===== src/rtl/qu_common.sv =====
// Shared reservation-station types: entry geometry, the stored uop cell and the CDB bundle.
package qu_common;

  localparam int RES_ST_DEPTH    = 8;
  localparam int RES_ST_ADDR_W   = $clog2(RES_ST_DEPTH);
  localparam int RES_ST_CNT_W    = RES_ST_ADDR_W + 1;
  localparam int RES_ST_OP_WIDTH = 6;
  localparam int ROB_DEPTH       = 16;
  localparam int ROB_ADDR_W      = $clog2(ROB_DEPTH);

  typedef logic [RES_ST_ADDR_W-1:0] res_st_addr_t;
  typedef logic [ROB_ADDR_W-1:0]    rob_addr_t;

  // rj/rk are the operand-ready bits; rename drives them as the inverse of its busy table.
  typedef struct packed {
    logic [RES_ST_OP_WIDTH-1:0] op;
    res_st_addr_t               qj;
    res_st_addr_t               qk;
    logic [31:0]                vj;
    logic [31:0]                vk;
    logic [31:0]                a;
    rob_addr_t                  rob_addr;
    logic                       rj;
    logic                       rk;
  } res_st_cell_t;

  typedef struct packed {
    logic         valid;
    res_st_addr_t tag;
    logic [31:0]  data;
  } cdb_t;

  // A pending operand captures the broadcast when its producer tag matches.
  function automatic logic cdb_hit(input cdb_t cdb, input logic rdy, input res_st_addr_t q);
    return cdb.valid && !rdy && (q == cdb.tag);
  endfunction

endpackage


===== src/rtl/reservation_station_rs_issue_select.sv =====
// Lowest-index priority encoder: ready vector in, (valid, index) out. Purely combinational.
module rs_issue_select #(
  parameter int N     = 8,
  parameter int IDX_W = (N > 1) ? $clog2(N) : 1
) (
  input  logic [N-1:0]     ready_i,
  output logic             valid_o,
  output logic [IDX_W-1:0] idx_o
);

  // Scan from the top down so the lowest set bit is the last one written.
  always_comb begin
    valid_o = 1'b0;
    idx_o   = '0;
    for (int i = N - 1; i >= 0; i--) begin
      if (ready_i[i]) begin
        valid_o = 1'b1;
        idx_o   = IDX_W'(i);
      end
    end
  end

endmodule


===== src/rtl/reservation_station.sv =====
// Reservation station: holds renamed uops, snoops the CDB for operands, issues one ready entry per cycle.
// Issue fields are combinational from the entry array; a stalled selection is pinned until accepted or flushed.
module reservation_station
  import qu_common::*;
(
  input  logic                       clk,
  input  logic                       rst,
  input  logic                       flush_in,
  input  logic                       res_st_wr_en_in,
  input  res_st_addr_t               res_st_wr_addr_in,
  input  res_st_cell_t               res_st_data_in,
  output logic                       res_st_full_out,
  output logic                       res_st_overflow_out,
  output logic [RES_ST_CNT_W-1:0]    res_st_count_out,
  input  logic                       cdb_valid_in,
  input  res_st_addr_t               cdb_tag_in,
  input  logic [31:0]                cdb_data_in,
  output logic                       issue_valid_out,
  input  logic                       issue_ready_in,
  output logic [RES_ST_OP_WIDTH-1:0] issue_op_out,
  output logic [31:0]                issue_vj_out,
  output logic [31:0]                issue_vk_out,
  output logic [31:0]                issue_a_out,
  output rob_addr_t                  issue_rob_addr_out,
  output res_st_addr_t               issue_tag_out
);

  res_st_cell_t             cells_q [RES_ST_DEPTH];
  res_st_cell_t             cells_d [RES_ST_DEPTH];
  logic [RES_ST_DEPTH-1:0]  busy_q, busy_d;
  logic                     hold_vld_q, hold_vld_d;
  res_st_addr_t             hold_idx_q, hold_idx_d;
  logic                     overflow_q, overflow_d;
  logic [RES_ST_CNT_W-1:0]  count_q, count_d;

  cdb_t                     cdb;
  logic [RES_ST_DEPTH-1:0]  ready_vec;
  logic                     enc_vld;
  res_st_addr_t             enc_idx;
  logic                     sel_vld;
  res_st_addr_t             sel_idx;
  logic                     fire;
  logic                     wr_ok;
  res_st_cell_t             wr_cell;

  assign cdb = '{valid: cdb_valid_in, tag: cdb_tag_in, data: cdb_data_in};

  always_comb begin
    for (int i = 0; i < RES_ST_DEPTH; i++) begin
      ready_vec[i] = busy_q[i] && cells_q[i].rj && cells_q[i].rk;
    end
  end

  rs_issue_select #(.N(RES_ST_DEPTH), .IDX_W(RES_ST_ADDR_W)) u_select (
    .ready_i (ready_vec),
    .valid_o (enc_vld),
    .idx_o   (enc_idx)
  );

  // A held index stays ready: its entry is busy and ready bits never drop while busy.
  assign sel_vld         = hold_vld_q || enc_vld;
  assign sel_idx         = hold_vld_q ? hold_idx_q : enc_idx;
  assign issue_valid_out = sel_vld && !flush_in;
  assign fire            = issue_valid_out && issue_ready_in;
  assign wr_ok           = res_st_wr_en_in && !busy_q[res_st_wr_addr_in];

  assign issue_op_out       = issue_valid_out ? cells_q[sel_idx].op       : '0;
  assign issue_vj_out       = issue_valid_out ? cells_q[sel_idx].vj       : '0;
  assign issue_vk_out       = issue_valid_out ? cells_q[sel_idx].vk       : '0;
  assign issue_a_out        = issue_valid_out ? cells_q[sel_idx].a        : '0;
  assign issue_rob_addr_out = issue_valid_out ? cells_q[sel_idx].rob_addr : '0;
  assign issue_tag_out      = issue_valid_out ? sel_idx                   : '0;

  // Incoming operands that match a same-cycle broadcast are stored already ready.
  always_comb begin
    wr_cell = res_st_data_in;
    if (cdb_hit(cdb, res_st_data_in.rj, res_st_data_in.qj)) begin
      wr_cell.vj = cdb.data;
      wr_cell.rj = 1'b1;
    end
    if (cdb_hit(cdb, res_st_data_in.rk, res_st_data_in.qk)) begin
      wr_cell.vk = cdb.data;
      wr_cell.rk = 1'b1;
    end
  end

  always_comb begin
    cells_d = cells_q;
    busy_d  = busy_q;
    for (int i = 0; i < RES_ST_DEPTH; i++) begin
      if (busy_q[i] && cdb_hit(cdb, cells_q[i].rj, cells_q[i].qj)) begin
        cells_d[i].vj = cdb.data;
        cells_d[i].rj = 1'b1;
      end
      if (busy_q[i] && cdb_hit(cdb, cells_q[i].rk, cells_q[i].qk)) begin
        cells_d[i].vk = cdb.data;
        cells_d[i].rk = 1'b1;
      end
    end
    if (fire) begin
      busy_d[sel_idx] = 1'b0;
    end
    if (wr_ok) begin
      cells_d[res_st_wr_addr_in] = wr_cell;
      busy_d[res_st_wr_addr_in]  = 1'b1;
    end
    if (flush_in) begin
      busy_d = '0;
    end

    overflow_d = res_st_wr_en_in && busy_q[res_st_wr_addr_in] && !flush_in;
    hold_vld_d = issue_valid_out && !issue_ready_in;
    hold_idx_d = sel_idx;

    count_d = '0;
    for (int i = 0; i < RES_ST_DEPTH; i++) begin
      count_d = count_d + RES_ST_CNT_W'(busy_d[i]);
    end
  end

  always_ff @(posedge clk or negedge rst) begin
    if (!rst) begin
      for (int i = 0; i < RES_ST_DEPTH; i++) begin
        cells_q[i] <= '0;
      end
      busy_q     <= '0;
      hold_vld_q <= 1'b0;
      hold_idx_q <= '0;
      overflow_q <= 1'b0;
      count_q    <= '0;
    end else begin
      for (int i = 0; i < RES_ST_DEPTH; i++) begin
        cells_q[i] <= cells_d[i];
      end
      busy_q     <= busy_d;
      hold_vld_q <= hold_vld_d;
      hold_idx_q <= hold_idx_d;
      overflow_q <= overflow_d;
      count_q    <= count_d;
    end
  end

  assign res_st_overflow_out = overflow_q;
  assign res_st_count_out    = count_q;
  assign res_st_full_out     = (count_q == RES_ST_CNT_W'(RES_ST_DEPTH));

endmodule


===== config.mk =====
export PLATFORM = asap7
export DESIGN_NAME = reservation_station
export DESIGN_NICKNAME = d
export VERILOG_FILES = /design/src/rtl/qu_common.sv /design/src/rtl/reservation_station_rs_issue_select.sv /design/src/rtl/reservation_station.sv
export SDC_FILE = /design/constraint.sdc
export NUM_CORES = 2
export LEC_CHECK = 0
export BUFFER_PORTS_ARGS = -buffer_cell BUFx4_ASAP7_75t_R
export CAP_MARGIN = 0
export CORE_MARGIN = 0.75
export CORE_UTILIZATION = 63
export CORNER = BC
export CTS_BUF_LIST = BUFx4_ASAP7_75t_R BUFx8_ASAP7_75t_R
export CTS_CLUSTER_DIAMETER = 5
export DETAILED_ROUTE_END_ITERATION = 7
export GPL_TIMING_DRIVEN = 0
export PLACE_DENSITY = 0.84
export SLEW_MARGIN = 20
export SYNTH_ARGS = -nofsm -noshare
export SYNTH_HDL_FRONTEND = slang
export SYNTH_SLANG_ARGS = --single-unit

===== constraint.sdc =====
# times in ps, capacitances in fF
create_clock -name clk -period 590 [get_ports clk]
set_clock_uncertainty 10 [all_clocks]
set_input_delay 118 -clock clk [delete_from_list [all_inputs] [get_ports clk]]
set_output_delay 118 -clock clk [all_outputs]
set_load 10 [all_outputs]

==> flow_summary.yaml <==
clock_network:
  cts.clk_slew.worst_paths_ps: 13
  clk_latency_ps: 84
  cts_resized: 0
  cts_made_buffers: 138
  cts_tree: "built"
  cts_hold_buffers: 0
  clock_path_buffers: 3
  cts_sinks: 929
  htree_levels: 4
  root_buffer: "BUFx8"
  post-cts-setup-buffers: 0
synth:
  ys_seq_area_share_pct: 48.2
  syn_area_um2: 731
  synth_top_area_share_pct: 48.2
  synthMostInstantiatedCell: "DFFASRHQNx1"
  yosys_warnings: 1
  synth_area_leaders: "DFFASRHQNx1 48%, AO221x1 9.6%, NOR2x1 7.3%"
  synth_area_per_cell_um2: 0.152
  synth_cell_types: 41
  postSynthCellCount: 4807
  async_flop_share_pct: 100
  ys_ff_latch: 929
  synth_top_area_cell: "DFFASRHQNx1"
  synthFlopType: "DFFASRHQNx1"
  synth_common_cells: "929 x DFFASRHQNx1, 611 x NOR2x1, 587 x NAND2x1, 500 x AO21x1, 481 x AO221x1"
global_route:
  overflow: 0
  grt_pass1_wl_um: 31700
  grt_max_degree: 123
  grt.total_usage_pct: 20.7
  grt_pass1_vias: 50925
detailed_routing:
  dr.pass1.iters: 6
  wire_per_inst_um: 3.42
  via_count: 58636
  viasPerCell: 8.92
  antenna_left: 0
  drc: 0
  finalWirelength_um: 22500
  drtIter0Drc: 2770
critical_path:
  critPathRequiredTime_ps: 462
  startpoint_type: "flip-flop"
  critical_path_arrival_ps: 445
  crit_fanout: 10
  crit_slowest_cell: "DFFASRHQNx1"
  worstPathCellList: "OA33x2, AO221x1, AOI221x1, BUFx2, BUFx2, BUFx2, NAND2x1, AO33x2, OA21x2, BUFx4"
  critPathMaxStageDelay_ps: 59
  critPathCaptureType: "output pin"
  crit_top_cell: "BUFx2"
  crit_type: "reg2out"
cells_and_area:
  drive_gt1_share_pct: 26.3
  diodes: 0
  area.growth.synth_to_final_pct: 16.1
  finalInstanceArea_um2: 849
  final_core_util_pct: 73.9
  fin_nets: 6314
die:
  die_h_um: 35.6
  placementRows: 125
  io_pins: 274
  die_w_um: 35.6
  core_area_um2: 1150
  start_util_pct: 63.7
  fp.dieArea_um2: 1260
timing:
  hold_ws_ps: 26.6
  post-route-period-util_pct: 97.1
  clock.fmax_mhz: 1740
  drv_slew: 66
  slew_headroom_pct: -20.3
  finalSetupViolations: 0
  rsz0062_at_grt: "false"
  finalHoldViolCount: 0
  setup_tns_ps: 0
  worstMarginPinSlew_ps: 385
  fin_crit_ps: 573
run_status:
  status: "finished with violations"
  violations: "max-slew violations"
power:
  powerDensity_nw_per_um2: 10100
  peakVddDrop_uv: 2810
  fin_total_pwr_mw: 8.56
  p_leak_nw: 420
placed_design:
  place_area_um2: 811
  portBuffers: 264
  post-dp-hpwl_um: 15700
  routabilityCongestion: 0.656
run:
  max_cap_violations: 0
worst_hold_path:
  holdCritPathClass: "in2async"
-- kinds of logic (layout without fill, tap and decap cells) --
| group | after synthesis | after routing | synth area share, % |
|---|---|---|---|
| other | 1 | 929 | 0.00598 |
| AND/OR/NAND/NOR | 1632 | 1632 | 19.7 |
| AO/OA/AOI/OAI | 1526 | 1526 | 24.7 |
| adder cells (fa/ha/maj) | 4 | 4 | 0.112 |
| buffers and inverters | 659 | 1181 | 6.01 |
| XOR/XNOR | 56 | 56 | 1.23 |
| flip-flops | 929 | 929 | 48.2 |
-- metal layers --
metal,wire length [um],up-vias,global-route usage [%]
M4,4730,1126,8.86
M6,49,8,0.104
M5,1400,46,8.14
M7,26,-,0.219
M3,10700,7675,41.7
M1,-,18860,-
M2,5510,30921,44.0
-- worst max-delay path: cells and delay by family (launching register included) --
| family | cells | cell delay [ps] |
|---|---|---|
| AOI/OAI and AO/OA | 5 | 133 |
| buffers and inverters | 4 | 141 |
| DFF | 1 | 59 |
| and+or+nand+nor | 1 | 16 |
-- flip-flops by register name, summed over array words and instances, names as in the netlist --
signal / flops
cells_q: 912
busy_q: 8
res_st_count_out: 4
hold_idx_q: 3
hold_vld_q: 1
res_st_overflow_out: 1
-- per-stage QoR --
stage | cells | worst slack (ps)
global route | 6570 | 12.8
CTS | 6565 | 20.2
global placement | 6312 | -301
detailed placement | 6320 | -27.1
finish | 6570 | 16.9
floorplan | 5735 | 47.2
-- worst paths after layout --
check,slack [ps],depth (start not counted),end,start
max,17,10,issue_vj_out[11],cells_q[343]
min,27,1,cells_q[854],rst
max reg2reg,27,19,res_st_count_out[3],cells_q[343]
min reg2reg,38,2,cells_q[452],cells_q[452]
max in group asynchronous,249,4,cells_q[704],rst
min in group clk,38,2,cells_q[452],cells_q[452]
-- cell type report --
type	count	area, um^2
sequential	929	352
clock buffer	187	31.0
clock inverter	58	5.04
inverter	202	8.84
tie	929	40.6
timing repair buffer	277	31.9
tap	313	9.13
buffer	457	35.1
multi-input combinational	3218	335
fill	5687	300
-- cells in the final DEF (no fill, tap or decap), types with 202 or more instances in the layout --
master / instances
NOR2x1: 611
INVx1: 202
TIEHIx1: 929
AO221x1: 481
OA21x2: 250
NAND2x1: 587
AO21x1: 500
AND2x2: 234
DFFASRHQNx1: 929
BUFx4: 289
BUFx2: 411
-- power by group --
part	switching [mW]	total (mW)	leakage, nW	internal (mW)
clock	1.01	2.40	30.0	1.39
sequential	0.505	3.43	108	2.93
combinational	1.32	2.72	281	1.40
total	2.84	8.56	420	5.72
(Power assumes the default switching activity.)
